--- config.mk ---
export PLATFORM = ihp-sg13g2
export DESIGN_NAME = uart_rx_deframer
export DESIGN_NICKNAME = d
export VERILOG_FILES = /design/src/rtl/uart_pkg.sv /design/src/rtl/uart_rx_sync_vote.sv /design/src/rtl/uart_rx_deframer.sv
export SDC_FILE = /design/constraint.sdc
export NUM_CORES = 1
export LEC_CHECK = 0
export BUFFER_PORTS_ARGS = -buffer_cell sg13g2_buf_2
export CAP_MARGIN = 10
export CELL_PAD_IN_SITES_DETAIL_PLACEMENT = 1
export CELL_PAD_IN_SITES_GLOBAL_PLACEMENT = 1
export CORE_MARGIN = 18
export CORE_UTILIZATION = 44
export DETAILED_ROUTE_END_ITERATION = 8
export GPL_TIMING_DRIVEN = 0
export PLACE_DENSITY_LB_ADDON = 0.1
export SLEW_MARGIN = 25
export SYNTH_ARGS = -nofsm -noshare
export SYNTH_HDL_FRONTEND = slang
export SYNTH_SLANG_ARGS = --single-unit
--- constraint.sdc ---
create_clock -name clk -period 1.9 [get_ports clk]
set_clock_uncertainty 0.05 [all_clocks]
set_input_delay 0.38 -clock clk [delete_from_list [all_inputs] [get_ports clk]]
set_output_delay 0.38 -clock clk [all_outputs]
set_load 0.005 [all_outputs]
--- src/rtl/uart_pkg.sv ---
// Shared UART definitions: receiver state encoding, divisor defaults and LSR bit layout.
package uart_pkg;

    localparam int unsigned PERIOD_W    = 16;
    localparam int unsigned DEFAULT_DIV = 2604;
    localparam int unsigned MIN_PERIOD  = 4;

    // LSR bit positions seen by software through the MMIO wrapper
    localparam int unsigned LSR_RX_READY  = 0;
    localparam int unsigned LSR_OVERRUN   = 1;
    localparam int unsigned LSR_FRAME_ERR = 3;
    localparam int unsigned LSR_TX_AVAI   = 5;

    typedef enum logic [2:0] {
        RX_IDLE      = 3'd0,
        RX_START     = 3'd1,
        RX_DATA      = 3'd2,
        RX_STOP      = 3'd3,
        RX_WAIT_HIGH = 3'd4
    } rx_state_e;

    function automatic logic majority3(input logic [2:0] v);
        return (v[0] & v[1]) | (v[0] & v[2]) | (v[1] & v[2]);
    endfunction

endpackage

--- src/rtl/uart_rx_sync_vote.sv ---
// Two-flop synchroniser followed by a 3-sample history and majority vote.
// Reusable for any asynchronous, idle-high input pin.
module uart_rx_sync_vote
    import uart_pkg::*;
(
    input  logic clk,
    input  logic rstn,
    input  logic pin,
    output logic level_c
);

    logic [1:0] sync;
    logic [2:0] hist;

    // Flops reset to the idle-high level so reset never looks like a start edge
    always_ff @(posedge clk) begin
        if (!rstn) begin
            sync <= 2'b11;
            hist <= 3'b111;
        end else begin
            sync <= {sync[0], pin};
            hist <= {hist[1:0], sync[1]};
        end
    end

    assign level_c = majority3(hist);

endmodule

--- src/rtl/uart_rx_deframer.sv ---
// 8N1 receive deframer: filtered rxd, programmable bit period, single-byte holding
// register with sticky frame-error and overrun status for the LSR.
module uart_rx_deframer #(
    parameter int unsigned DATA_BITS  = 8,
    parameter int unsigned MIN_PERIOD = uart_pkg::MIN_PERIOD
) (
    input  logic                          clk,
    input  logic                          rstn,
    input  logic [uart_pkg::PERIOD_W-1:0] period,
    input  logic                          rxd,
    input  logic                          rx_clear,
    output logic [DATA_BITS-1:0]          rx_data,
    output logic                          rx_ready,
    output logic                          frame_err,
    output logic                          overrun
);

    import uart_pkg::*;

    localparam int unsigned IDX_W = (DATA_BITS > 1) ? $clog2(DATA_BITS) : 1;

    logic                 bit_val;
    rx_state_e            state;
    logic [PERIOD_W-1:0]  cnt;
    logic [PERIOD_W-1:0]  p_q;
    logic [PERIOD_W-1:0]  p_eff;
    logic [PERIOD_W-1:0]  half_m1;
    logic [PERIOD_W-1:0]  p_m1;
    logic [IDX_W-1:0]     idx;
    logic [DATA_BITS-1:0] shreg;
    logic                 done;

    uart_rx_sync_vote u_sync_vote (
        .clk     (clk),
        .rstn    (rstn),
        .pin     (rxd),
        .level_c (bit_val)
    );

    // Period floor keeps half-bit and full-bit compares meaningful
    assign p_eff   = (period < PERIOD_W'(MIN_PERIOD)) ? PERIOD_W'(MIN_PERIOD) : period;
    assign half_m1 = (p_q >> 1) - PERIOD_W'(1);
    assign p_m1    = p_q - PERIOD_W'(1);

    always_ff @(posedge clk) begin
        if (!rstn) begin
            state     <= RX_IDLE;
            cnt       <= '0;
            p_q       <= PERIOD_W'(MIN_PERIOD);
            idx       <= '0;
            shreg     <= '0;
            done      <= 1'b0;
            rx_data   <= '0;
            rx_ready  <= 1'b0;
            frame_err <= 1'b0;
            overrun   <= 1'b0;
        end else begin
            done <= 1'b0;

            case (state)
                RX_IDLE: begin
                    if (!bit_val) begin
                        state <= RX_START;
                        cnt   <= '0;
                        p_q   <= p_eff;
                    end
                end
                // Mid-start-bit recheck rejects short glitches without touching status
                RX_START: begin
                    if (cnt == half_m1) begin
                        cnt <= '0;
                        if (!bit_val) begin
                            state <= RX_DATA;
                            idx   <= '0;
                        end else begin
                            state <= RX_IDLE;
                        end
                    end else begin
                        cnt <= cnt + PERIOD_W'(1);
                    end
                end
                RX_DATA: begin
                    if (cnt == p_m1) begin
                        cnt   <= '0;
                        shreg <= {bit_val, shreg[DATA_BITS-1:1]};
                        idx   <= idx + IDX_W'(1);
                        if (idx == IDX_W'(DATA_BITS - 1)) begin
                            state <= RX_STOP;
                        end
                    end else begin
                        cnt <= cnt + PERIOD_W'(1);
                    end
                end
                RX_STOP: begin
                    if (cnt == p_m1) begin
                        cnt <= '0;
                        if (bit_val) begin
                            state <= RX_IDLE;
                            done  <= 1'b1;
                        end else begin
                            frame_err <= 1'b1;
                            state     <= RX_WAIT_HIGH;
                        end
                    end else begin
                        cnt <= cnt + PERIOD_W'(1);
                    end
                end
                // A held-low line (break) must return high before the next start
                RX_WAIT_HIGH: begin
                    if (bit_val) begin
                        state <= RX_IDLE;
                    end
                end
                default: begin
                    state <= RX_IDLE;
                    cnt   <= '0;
                end
            endcase

            // Holding register: a clear coinciding with completion counts as a fresh load
            if (done) begin
                if (!rx_ready || rx_clear) begin
                    rx_data   <= shreg;
                    rx_ready  <= 1'b1;
                    frame_err <= 1'b0;
                end else begin
                    overrun <= 1'b1;
                end
            end else if (rx_clear && rx_ready) begin
                rx_ready <= 1'b0;
                overrun  <= 1'b0;
            end
        end
    end

endmodule
--- ihp-sg13g2_excerpts/config.mk ---
# Excerpt of ihp-sg13g2/config.mk
# The design's config.mk overrides what is set with ?=.
export DONT_USE_CELLS += \
sg13g2_lgcp_1 \
sg13g2_sighold \
sg13g2_slgcp_1 \
sg13g2_dfrbp_2
export IO_PLACER_V ?= Metal2
export IO_PLACER_H ?= Metal3
export MIN_ROUTING_LAYER    ?= Metal2
export MAX_ROUTING_LAYER    ?= Metal5
--- ihp-sg13g2_excerpts/tech.lef ---
# Excerpt of ihp-sg13g2/lef/sg13g2_tech.lef
LAYER Metal2
  TYPE ROUTING ;
  DIRECTION VERTICAL ;
  PITCH 0.48 ;
  WIDTH 0.20 ;
END Metal2
LAYER Metal3
  TYPE ROUTING ;
  DIRECTION HORIZONTAL ;
  PITCH 0.42 ;
  WIDTH 0.20 ;
END Metal3
LAYER Metal4
  TYPE ROUTING ;
  DIRECTION VERTICAL ;
  PITCH 0.48 ;
  WIDTH 0.20 ;
END Metal4
LAYER Metal5
  TYPE ROUTING ;
  DIRECTION HORIZONTAL ;
  PITCH 0.42 ;
  WIDTH 0.20 ;
END Metal5
# Excerpt of ihp-sg13g2/lef/sg13g2_stdcell.lef
SITE CoreSite
  CLASS CORE ;
  SIZE 0.48 BY 3.78 ;
END CoreSite
--- ihp-sg13g2_excerpts/setRC.tcl ---
# Excerpt of ihp-sg13g2/setRC.tcl
# Resistance in kohm and capacitance in pF, per um of wire. Final timing uses extracted values instead.
set_layer_rc -layer Metal2 -resistance 2.53519E-03 -capacitance 1.69121E-04
set_layer_rc -layer Metal3 -resistance 1.54329E-03 -capacitance 1.82832E-04
set_layer_rc -layer Metal4 -resistance 6.31424E-04 -capacitance 1.66454E-04
set_layer_rc -layer Metal5 -resistance 6.84051E-04 -capacitance 8.57431E-05
set_wire_rc -signal -resistance 2.07259E-03 -capacitance 1.73072E-04
set_wire_rc -clock -resistance 2.48603E-03 -capacitance 1.44812E-04
--- ihp-sg13g2_excerpts/cells.lib ---
/* An excerpt, not the whole library; the values are those that the flow read. It holds, for a
   selection of cell families, the type with the most total area after synthesis. Some cells of the
   worst setup path after layout are included. Delay tables are given for some arcs of that path,
   cut to the rows and columns near its slews and loads. Where several tables fit an arc's edges,
   the slowest sets its delay; tables that set no delay on this path are left out. The other tables
   are samples, cut to their first index points. Other cells, attributes and tables are omitted. */
/* ihp-sg13g2/lib/sg13g2_stdcell_typ_1p20V_25C.lib */
library (sg13g2_stdcell_typ_1p20V_25C) {
  delay_model : table_lookup;
  capacitive_load_unit (1,pf);
  leakage_power_unit : "1pW";
  time_unit : "1ns";
  voltage_unit : "1V";
  nom_temperature : 25;
  nom_voltage : 1.2;
  operating_conditions (sg13g2_stdcell_typ_1p20V_25C) {
    process : 1;
    temperature : 25;
    voltage : 1.2;
  }
  lu_table_template (TIMING_DELAY_7x7ds1) {
    variable_1 : input_net_transition;
    variable_2 : total_output_net_capacitance;
  }
  power_lut_template (passive_POWER_7x1ds1) {
    variable_1 : input_transition_time;
  }
  cell (sg13g2_a21oi_1) {
    area : 9.072;
    cell_leakage_power : 114.477;
    pin (Y) {
      direction : "output";
      function : "!((A1*A2)+B1)";
      max_capacitance : 0.3;
    }
    pin (A1) {
      direction : "input";
      capacitance : 0.00301392;
    }
    pin (A2) {
      direction : "input";
      capacitance : 0.00304949;
    }
    pin (B1) {
      direction : "input";
      capacitance : 0.00287829;
    }
  }
  cell (sg13g2_a221oi_1) {
    area : 14.5152;
    pin (Y) {
      direction : "output";
      function : "!((A1*A2)+(B1*B2)+C1)";
      max_capacitance : 0.3;
      timing () {
        related_pin : "B2";
        timing_sense : negative_unate;
        timing_type : combinational;
        when : "(A1 * !A2 * B1 * !C1)";
        cell_fall (TIMING_DELAY_7x7ds1) {
          index_1 ("0.0186, 0.0966, 0.174");
          index_2 ("0.001, 0.0234");
          values ( \
            "0.0498867, 0.144557", \
            "0.0800068, 0.18212", \
            "0.100425, 0.214726" \
          );
        }
      }
    }
    pin (A1) {
      direction : "input";
      capacitance : 0.00296655;
    }
    pin (A2) {
      direction : "input";
      capacitance : 0.00300247;
    }
    pin (B1) {
      direction : "input";
      capacitance : 0.00292453;
    }
    pin (B2) {
      direction : "input";
      capacitance : 0.00302059;
    }
    pin (C1) {
      direction : "input";
      capacitance : 0.0028559;
    }
  }
  cell (sg13g2_buf_8) {
    area : 23.5872;
    pin (X) {
      direction : "output";
      function : "A";
      max_capacitance : 2.4;
      timing () {
        related_pin : "A";
        timing_sense : positive_unate;
        timing_type : combinational;
        cell_fall (TIMING_DELAY_7x7ds1) {
          index_1 ("0.0186, 0.0966");
          index_2 ("0.001, 0.1872, 0.312");
          values ( \
            "0.0630408, 0.128584, 0.164302", \
            "0.100198, 0.166951, 0.202729" \
          );
        }
      }
    }
    pin (A) {
      direction : "input";
      capacitance : 0.00856578;
    }
  }
  cell (sg13g2_dfrbpq_1) {
    area : 48.9888;
    cell_leakage_power : 510.516;
    pin (Q) {
      direction : "output";
      function : "IQ";
      max_capacitance : 0.3;
    }
    pin (CLK) {
      direction : "input";
      capacitance : 0.00276968;
      internal_power () {
        rise_power (passive_POWER_7x1ds1) {
          index_1 ("0.0186, 0.0966, 0.174");
          values ( \
            "0.0110468, 0.0106605, 0.0106869" \
          );
        }
      }
    }
    pin (D) {
      direction : "input";
      capacitance : 0.00141962;
    }
    pin (RESET_B) {
      direction : "input";
      capacitance : 0.00508666;
    }
    ff (IQ,IQN) {
      clear : "RESET_B'";
      clocked_on : "CLK";
      next_state : "D";
    }
  }
  cell (sg13g2_mux2_1) {
    area : 18.144;
    cell_leakage_power : 246.339;
    pin (X) {
      direction : "output";
      function : "(!S*A0)+(S*A1)";
      max_capacitance : 0.3;
    }
    pin (A0) {
      direction : "input";
      capacitance : 0.00278055;
    }
    pin (A1) {
      direction : "input";
      capacitance : 0.00288461;
    }
    pin (S) {
      direction : "input";
      capacitance : 0.00505031;
    }
  }
  cell (sg13g2_nand2_1) {
    area : 7.2576;
    cell_leakage_power : 81.2456;
    pin (Y) {
      direction : "output";
      function : "!(A*B)";
      max_capacitance : 0.3;
    }
    pin (A) {
      direction : "input";
      capacitance : 0.00288593;
    }
    pin (B) {
      direction : "input";
      capacitance : 0.00297812;
    }
  }
  cell (sg13g2_nand4_1) {
    area : 10.8864;
    pin (Y) {
      direction : "output";
      function : "!(A*B*C*D)";
      max_capacitance : 0.3;
      timing () {
        related_pin : "D";
        timing_sense : negative_unate;
        timing_type : combinational;
        cell_fall (TIMING_DELAY_7x7ds1) {
          index_1 ("0.0186, 0.0966");
          index_2 ("0.001, 0.0234");
          values ( \
            "0.0829563, 0.26089", \
            "0.108794, 0.289985" \
          );
        }
      }
    }
    pin (A) {
      direction : "input";
      capacitance : 0.00287103;
    }
    pin (B) {
      direction : "input";
      capacitance : 0.00301034;
    }
    pin (C) {
      direction : "input";
      capacitance : 0.00302907;
    }
    pin (D) {
      direction : "input";
      capacitance : 0.00299934;
    }
  }
  cell (sg13g2_nor2_2) {
    area : 10.8864;
    pin (Y) {
      direction : "output";
      function : "!(A+B)";
      max_capacitance : 0.3;
      timing () {
        related_pin : "A";
        timing_sense : negative_unate;
        timing_type : combinational;
        cell_rise (TIMING_DELAY_7x7ds1) {
          index_1 ("0.0186, 0.0966");
          index_2 ("0.001, 0.0234");
          values ( \
            "0.0393946, 0.106203", \
            "0.0627281, 0.136898" \
          );
        }
      }
    }
    pin (A) {
      direction : "input";
      capacitance : 0.00580332;
    }
    pin (B) {
      direction : "input";
      capacitance : 0.00560432;
    }
  }
  cell (sg13g2_or4_1) {
    area : 14.5152;
    pin (X) {
      direction : "output";
      function : "(A+B+C+D)";
      max_capacitance : 0.3;
      timing () {
        related_pin : "C";
        timing_sense : positive_unate;
        timing_type : combinational;
        cell_fall (TIMING_DELAY_7x7ds1) {
          index_1 ("0.0186, 0.0966");
          index_2 ("0.001, 0.0234, 0.039");
          values ( \
            "0.166238, 0.252877, 0.294672", \
            "0.191865, 0.279143, 0.320768" \
          );
        }
      }
    }
    pin (A) {
      direction : "input";
      capacitance : 0.00258785;
    }
    pin (B) {
      direction : "input";
      capacitance : 0.00249715;
    }
    pin (C) {
      direction : "input";
      capacitance : 0.00246439;
    }
    pin (D) {
      direction : "input";
      capacitance : 0.00238229;
    }
  }
  cell (sg13g2_xnor2_1) {
    area : 14.5152;
    cell_leakage_power : 194.767;
    pin (Y) {
      direction : "output";
      function : "!(A^B)";
      max_capacitance : 0.3;
      timing () {
        related_pin : "B";
        timing_sense : non_unate;
        timing_type : combinational;
        cell_fall (TIMING_DELAY_7x7ds1) {
          index_1 ("0.0966, 0.174");
          index_2 ("0.001, 0.0234");
          values ( \
            "0.0675306, 0.173567", \
            "0.0833229, 0.204682" \
          );
        }
      }
    }
    pin (A) {
      direction : "input";
      capacitance : 0.00562179;
    }
    pin (B) {
      direction : "input";
      capacitance : 0.00508831;
    }
  }
}
Word level (Yosys, flattened, before mapping)
Index checks and enable logic that the tools add are counted.
- register bits after elaboration: 63
- bits in latches: 0
- bits in writable memories: 0
- memory bits (read-only): 0
- input bits: 20
- output and inout port bits: 11
- logic and storage cells: 85
- memories kept: 0
- add/sub/neg operators: 4
- $mul: 0
- div/mod/pow operators: 0
- $lt $le $gt $ge: 1
- eq/ne operators: 16
- shift operators: 0
- multiplexer cells: 29
- bitwise gates (word level): 7
- reduce and logical (&&, ||, !) cells: 16
- operator list (cell ; count):
    2-to-1 mux 16 bit ; 4
    one-hot mux 16 bit (4 select lines) ; 1
    equality test 16 bit ; 2
    2-to-1 mux 3 bit ; 10
    adder 16 x 1 -> 16 bit (second input constant) ; 1
    less-than comparator 16 x 3 -> 1 bit (second input constant) ; 1
    != test 2 bit (second input constant) ; 8
    subtractor 15 x 1 -> 16 bit (second input constant) ; 1
    subtractor 16 x 1 -> 16 bit (second input constant) ; 1
    one-hot mux 3 bit (5 select lines) ; 1
    AND reduction 2 bit ; 6
    2-to-1 mux 1 bit ; 11
    equality test 3 x 2 -> 1 bit (second input constant) ; 2
    equality test 3 bit (second input constant) ; 2
    one-hot mux 3 bit (2 select lines) ; 1
    AND reduction 6 bit ; 1
    AND reduction 4 bit ; 1
    nonzero test 2 bit ; 2
    adder 3 x 1 -> 3 bit (second input constant) ; 1
    bitwise AND 1 bit ; 3
    equality test 3 x 1 -> 1 bit (second input constant) ; 1
    zero test 3 bit ; 1
    AND reduction 3 bit ; 1
    2-to-1 mux 2 bit ; 1
    7 further kinds ; 9

Longest topological paths before layout
- word-level depth: 8
- depth in mapped cells: 11
- gate-level depth less buffers: 8

By module
A second synthesis with hierarchy kept.
- cells, all modules: 571
- area, all modules: 8204.0 µm²
- modules (own cells, without submodules) (module ; instances ; cells an instance ; area each (µm²) ; sequential area each (µm²)):
    uart_rx_deframer ; 1 ; 557 ; 7877.4 ; 2841.4
    uart_rx_sync_vote ; 1 ; 14 ; 326.6 ; 244.9

Worst setup path after synthesis
OpenSTA, ideal clock, no wires.
- path type: register to register
- from: reg p_q[1]
- to: reg cnt[10]
- library setup time: 0.129 ns
- arrival: 1.620 ns
- data required time: 1.721 ns
- setup slack: 0.101 ns
- cell stages (with the launch flop): 12
- buffers on the path: 3
- period minus slack after synthesis: 1.799 ns
- cells stage by stage: dfrbpq_1 > buf_16 > or4_1 > buf_4 > nor4_1 > mux2_1 > nor4_1 > and4_1 > a21oi_2 > nor3_2 > buf_8 > nor3_2
- cells in the longest elaborated chain, start to end: 4
- elaborated cells on any way between the ends: 7
- classes of those cells: 2 x add/sub; 2 x eq/ne; 3 x mux
- ends and longest elaborated chain (what ; RTL line ; RTL):
    from (decl) ; uart_rx_deframer.sv:25 ; logic [PERIOD_W-1:0] p_q;
    from (signal assigned) ; uart_rx_deframer.sv:49 ; p_q <= PERIOD_W'(MIN_PERIOD);
    from (signal assigned) ; uart_rx_deframer.sv:65 ; p_q <= p_eff;
    subtractor 16 x 1 -> 16 bit / subtractor 15 x 1 -> 16 bit (equally long branches) ; uart_rx_deframer.sv:43, uart_rx_deframer.sv:42 ;
    equality test 16 bit (on tied branches) ; uart_rx_deframer.sv:83, uart_rx_deframer.sv:95, uart_rx_deframer.sv:70 ;
    2-to-1 mux 16 bit (on tied branches) ; uart_rx_deframer.sv:83, uart_rx_deframer.sv:95, uart_rx_deframer.sv:70 ;
    one-hot mux 16 bit (4 select lines) * ; uart_rx_deframer.sv:60 ; case (state)
    to (signal assigned) ; uart_rx_deframer.sv:79 ; cnt <= cnt + PERIOD_W'(1);
    to (signal assigned) ; uart_rx_deframer.sv:91 ; cnt <= cnt + PERIOD_W'(1);
    to (signal assigned) ; uart_rx_deframer.sv:105 ; cnt <= cnt + PERIOD_W'(1);
    to (decl) ; uart_rx_deframer.sv:24 ; logic [PERIOD_W-1:0] cnt;
Mark *: on every way between the ends. The rest lies on a longest branch, timed or not.
A chain may end at the register's enable or synchronous reset.

Worst setup path in the final report
- from: reg p_q[4]
- to: reg idx[2]
- cells in the longest elaborated chain, start to end: 4
- elaborated cells on any way between the ends: 7
- classes of those cells: 2 x add/sub; 4 x eq/ne; 1 x reduce/logical
- ends and longest elaborated chain (what ; RTL line ; RTL):
    subtractor 16 x 1 -> 16 bit / subtractor 15 x 1 -> 16 bit (equally long branches) ; uart_rx_deframer.sv:43, uart_rx_deframer.sv:42 ;
    equality test 16 bit (on tied branches) ; uart_rx_deframer.sv:83, uart_rx_deframer.sv:70 ;
    != test 2 bit (no line) ; n/a ;
    AND reduction 4 bit (no line) * ; n/a ;
    to (signal assigned) ; uart_rx_deframer.sv:86 ; idx <= idx + IDX_W'(1);
    to (decl) ; uart_rx_deframer.sv:29 ; logic [IDX_W-1:0] idx;
Marked as above.

The excerpt's cells in the synthesized netlist
- cells by type (cell type ; count ; total area (µm²)):
    dfrbpq_1 ; 63 ; 3086.3
    mux2_1 ; 22 ; 399.2
    nand2_1 ; 50 ; 362.9
    a21oi_1 ; 32 ; 290.3
    xnor2_1 ; 20 ; 290.3
    nand4_1 ; 13 ; 141.5
    a221oi_1 ; 7 ; 101.6
    buf_8 ; 4 ; 94.3
    or4_1 ; 3 ; 43.5
    nor2_2 ; 1 ; 10.9
    types not in the excerpt (28) ; 252 ; 2630.7
    total ; 467 ; 7451.6

Slew, load and delay along the final worst setup path
Loads are pin plus wire capacitance. Wire resistance can move a delay away from a plain table lookup.
- path type: register to register
- clock arrival at the launching flip-flop: 0.3244 ns
- arc by arc (cell type ; arc ; transitions ; wire delay to the input (ns) ; slew at the input (ns) ; load capacitance (pF) ; arc delay (ns)):
    dfrbpq_1 ; CLK -> Q ; rise -> fall ; 0.0000 ; 0.0299 ; 0.0090 ; 0.1794
    buf_8 ; A -> X ; fall -> fall ; 0.0000 ; 0.0365 ; 0.0316 ; 0.0823
    or4_1 ; C -> X ; fall -> fall ; 0.0005 ; 0.0272 ; 0.0139 ; 0.2188
    buf_8 ; A -> X ; fall -> fall ; 0.0001 ; 0.0767 ; 0.0235 ; 0.0986
    buf_8 ; A -> X ; fall -> fall ; 0.0006 ; 0.0259 ; 0.0196 ; 0.0730
    nor2_2 ; A -> Y ; fall -> rise ; 0.0004 ; 0.0229 ; 0.0216 ; 0.1022
    xnor2_1 ; B -> Y ; rise -> fall ; 0.0003 ; 0.1074 ; 0.0077 ; 0.1018
    nor3_2 ; A -> Y ; fall -> rise ; 0.0001 ; 0.0696 ; 0.0082 ; 0.1184
    nand4_1 ; D -> Y ; rise -> fall ; 0.0001 ; 0.0898 ; 0.0136 ; 0.2079
    buf_1 ; A -> X ; fall -> fall ; 0.0002 ; 0.1790 ; 0.0033 ; 0.1122
    or3_1 ; A -> X ; fall -> fall ; 0.0000 ; 0.0265 ; 0.0036 ; 0.1442
    buf_2 ; A -> X ; fall -> fall ; 0.0000 ; 0.0358 ; 0.0180 ; 0.0919
    buf_8 ; A -> X ; fall -> fall ; 0.0002 ; 0.0397 ; 0.0419 ; 0.0873
    a21oi_2 ; A1 -> Y ; fall -> rise ; 0.0002 ; 0.0307 ; 0.0152 ; 0.0890
    a221oi_1 ; B2 -> Y ; rise -> fall ; 0.0002 ; 0.0888 ; 0.0054 ; 0.0967
- arrival: 2.1312 ns
- data required time: 2.0473 ns
- setup slack: -0.0839 ns

==> parameters.txt <==
Parameter                              Value

STA
  Setup repair after global routing missed its margin ... true
  Final count of hold timing violations ... 0
  Tmin final ... 1.98 ns
  Final slew viol count ... 0
  Slew margin rel. ... 87.7%
  Final worst-path cycle share ... 104%
  Actual slew at the worst max-slew pin ... 0.308 ns
  Peak clock frequency supported by timing ... 504 MHz
  Final worst-path setup slack ... -0.0839 ns
  Pins over their fanout limit ... 1
  Setup-failing EPs final ... 20

Power and ir drop
  Share of total power consumed by net switching ... 16.3%
  Power, Total ... 0.00298 W
  Power density over the cells ... 321 nW/um^2
  Leakage ... 450 nW
  Switching Power ... 0.000486 W
  Combinational share of power ... 4.8%
  Sequential Power Share ... 60.2%
  Clock share of power ... 34.9%
  Worst-case vdd ir drop ... 5.30 mV
  Internal power consumption ... 0.00249 W

Die
  Row cnt ... 34
  Number of top-level design ports ... 31
  Die Y-Extent ... 166 microns
  Starting density of the core ... 44.7%
  Overall die area ... 27,600 sq um
  Width of the chip ... 166 microns
  Core Area ... 16,700 sq um
  Tap cell count ... 0

Worst setup path
  Crit-path leading delay family ... simple AND/OR/NAND/NOR gates
  Total buffers and inverters traversed by the critical path ... 6
  Reg2Reg Depth ... 14
  Cells along the critical path ... buf_8 > or4_1 > buf_8 > buf_8 > nor2_2 > xnor2_1 > nor3_2 > nand4_1 > buf_1 > or3_1 > buf_2 > buf_8 > a21oi_2 > a221oi_1
  Total number of cells along the worst setup path ... 14
  Category of the worst setup path launch point ... register
  Data arrival time of the worst path ... 2.13 ns
  Category of the worst setup path capture point ... register
  Cell with the most instances on the worst path ... buf_8
  Required time worst endpoint ... 2.05 ns
  Slowest cell on the critical path ... or4_1
  Critical-path maximum fanout ... 8
  Worst Path Class, Setup ... register to register
  Largest stage delay, worst path ... 0.22 ns

Worst hold path
  Count of cells along the worst hold path ... 2
  Type of the most critical hold path ... primary input to register

Route
  Total detailed-routing wirelength ... 15.7 mm
  Vias after detailed routing ... 3,537
  Routed length per placed instance ... 25.2 microns
  Count of unresolved DRC violations after routing ... 0
  Drt first-iter violations ... 195
  Remaining antenna violation count after routing ... 0
  Detailed Routing Iterations Pass 1 ... 4
  Via/cell ratio ... 5.68

Logic synthesis
  Number of cells produced by synthesis ... 467
  Sequential-to-total area share from yosys stat ... 41.4%
  Cell area after synthesis ... 7450 sq um
  Synthesis-stage register bit count ... 63
  Total of warnings raised by yosys ... 1
  Number of distinct standard cells referenced by the synthesized netlist ... 38
  Top cells by area, synth ... dfrbpq_1 (41%), mux2_1 (5.4%), nand2_1 (4.9%), a21oi_1 (3.9%), xnor2_1 (3.9%)
  Area fraction of the dominant cell type after synthesis ... 41.4%
  Commonest cells post-synth ... dfrbpq_1 (63), nand2_1 (50), a21oi_1 (32)
  Most frequently used cell type in the post-synthesis netlist ... dfrbpq_1
  Top cell type by total area after synthesis ... dfrbpq_1
  Most common flop cell mapped by yosys ... dfrbpq_1
  Synthesized area per cell ... 16.0 sq um

Status
  Violated checks ... max-fanout violations, negative setup slack
  Result of the run ... complete, but fails checks

Clock network
  Number of clock sinks ... 63
  Clock root cell ... buf_4
  Cts bufs inserted ... 17
  H-tree levels ... 4
  Clock insertion delay at the later pin of the skew report ... 0.33 ns
  # hold bufs at CTS ... 0
  CTS max path bufs ... 2
  Reg clk slew, reported paths ... 0.03 ns
  TritonCTS clock tree ... built

Place
  Sum of net half-perimeters after detailed placement ... 11.9 mm
  Worst slack, placed ... -0.815 ns
  Routability congestion estimate ... 0.496
  Count of port buffers added during placement ... 29
  DP Cell Count ... 578

Global route
  Antenna violations before repair ... 0
  Maximum number of pins on one net before global-route repair ... 17
  Vias in the first global route ... 3,758
  Wire length of the first global-routing pass ... 24.9 mm
  Global Route Usage Sum ... 7.87%
  Global route overflow ... 0

Final layout
  Util after Layout ... 55.7%
  Share of post-route cells with drive strength above 1 ... 22.0%
  Non-filler instance count after layout ... 623
  Net count of the finished layout ... 644
  Diode insertion count for antenna repair ... 0
  Area overhead of the layout relative to synthesis ... 24.5%
  Fillers ... 1,149

Job
  MaxCap Viol Count ... 0
==> sequential cells by signal, summed over array words and instances (netlist names) <==
| signal | count |
|---|---|
| cnt | 16 |
| done | 1 |
| frame_err | 1 |
| idx | 3 |
| overrun | 1 |
| p_q | 16 |
| rx_data | 8 |
| rx_ready | 1 |
| shreg | 8 |
| state | 3 |
| u_sync_vote.hist | 3 |
| u_sync_vote.sync | 2 |
==> cell families after synthesis <==
kind of cell | synth area share (%)
multiplexers | 5.36
XOR/XNOR | 7.60
other | 0.0974
AND/OR/NAND/NOR | 28.8
flip-flops | 41.4
AO/OA/AOI/OAI | 8.40
buffers and inverters | 8.38
==> cells in the final DEF, fill, tap and decap left out, types with 5 or more instances in the layout <==
cell / synthesis / final
a21oi_1: 32 / 28
a21oi_2: 3 / 7
a221oi_1: 7 / 7
and2_1: 19 / 19
buf_1: 17 / 48
buf_16: 1 / 5
buf_2: 7 / 45
buf_4: 13 / 12
buf_8: 4 / 25
dfrbpq_1: 63 / 61
inv_1: 20 / 21
mux2_1: 22 / 22
nand2_1: 50 / 47
nand2b_1: 13 / 13
nand3_1: 19 / 19
nand3b_1: 6 / 6
nand4_1: 13 / 13
nor2_1: 23 / 19
nor2_2: 1 / 5
nor2b_1: 12 / 12
nor3_1: 18 / 11
nor3_2: 15 / 22
nor4_1: 11 / 8
nor4_2: 3 / 6
o21ai_1: 9 / 9
tiehi: 1 / 63
xnor2_1: 20 / 20
xor2_1: 19 / 19
==> layer usage <==
layer / routed length, microns / track usage, % / part of all wire [%]
Metal2: 8290 / 19.3 / 53
Metal5: 0 / 0 / 0
Metal3: 7140 / 13.0 / 45
Metal4: 278 / 0 / 1.8
==> final cells by class <==
type / count / area (sq um) / share of cell area [%]
multi-input cells: 341 / 3870 / 41.7
clock buffers: 17 / 392 / 4.22
clock inverters: 1 / 5.44 / 0.0587
plain buffers: 38 / 470 / 5.07
inverters: 20 / 109 / 1.17
flip-flops and latches: 63 / 3090 / 33.3
repair buffers: 80 / 885 / 9.54
tie cells: 63 / 457 / 4.93
==> worst reg2reg max path: stages, from the launching register on <==
cell and delay, ns:
dfrbpq_1 0.18, buf_8 0.08, or4_1 0.22, buf_8 0.10
buf_8 0.07, nor2_2 0.10, xnor2_1 0.10, nor3_2 0.12
nand4_1 0.21, buf_1 0.11, or3_1 0.14, buf_2 0.09
buf_8 0.09, a21oi_2 0.09, a221oi_1 0.10
==> power by group through the flow <==
| stage | sequential [W] | combinational (W) | clock (W) |
|---|---|---|---|
| finish | 0.00179 | 0.000144 | 0.00104 |
| global route | 0.00179 | 0.000158 | 0.00113 |
| CTS | 0.00179 | 0.000135 | 0.00107 |
| detailed placement | 0.00181 | 0.000106 | 0 |
| global placement | 0.00181 | 0.0000995 | 0 |
| floorplan | 0.00181 | 0.0000692 | 0 |
==> stage by stage <==
stage	instance area (sq um)	hold WS [ns]	setup TNS (ns)
CTS	9080	0.146	-0.572
detailed placement	8310	0.216	-15.70
global route	9280	0.135	-3.47
global placement	8160	0.208	-2.54
floorplan	7900	0.203	0
finish	9280	0.159	-1.12
==> path summary, 6_finish.rpt <==
path                                  startpoint                        endpoint  slack (ns)
setup reg to reg             p_q[4]$_SDFFE_PN0P_             idx[2]$_SDFFE_PN0P_       -0.08
hold / removal                               rxd  u_sync_vote.sync[0]$_SDFF_PN1_        0.16
hold reg to reg   u_sync_vote.sync[0]$_SDFF_PN1_  u_sync_vote.sync[1]$_SDFF_PN1_        0.22
setup / recovery             p_q[4]$_SDFFE_PN0P_             idx[2]$_SDFFE_PN0P_       -0.08
==> timing repair <==
item | CTS | global route
setup endpoints to repair | 33 | 36
pin swaps | 33 | 25
resized for setup | 42 | 21
setup buffers | 20 | 14
No activity file was read; power rests on OpenSTA's default activity.
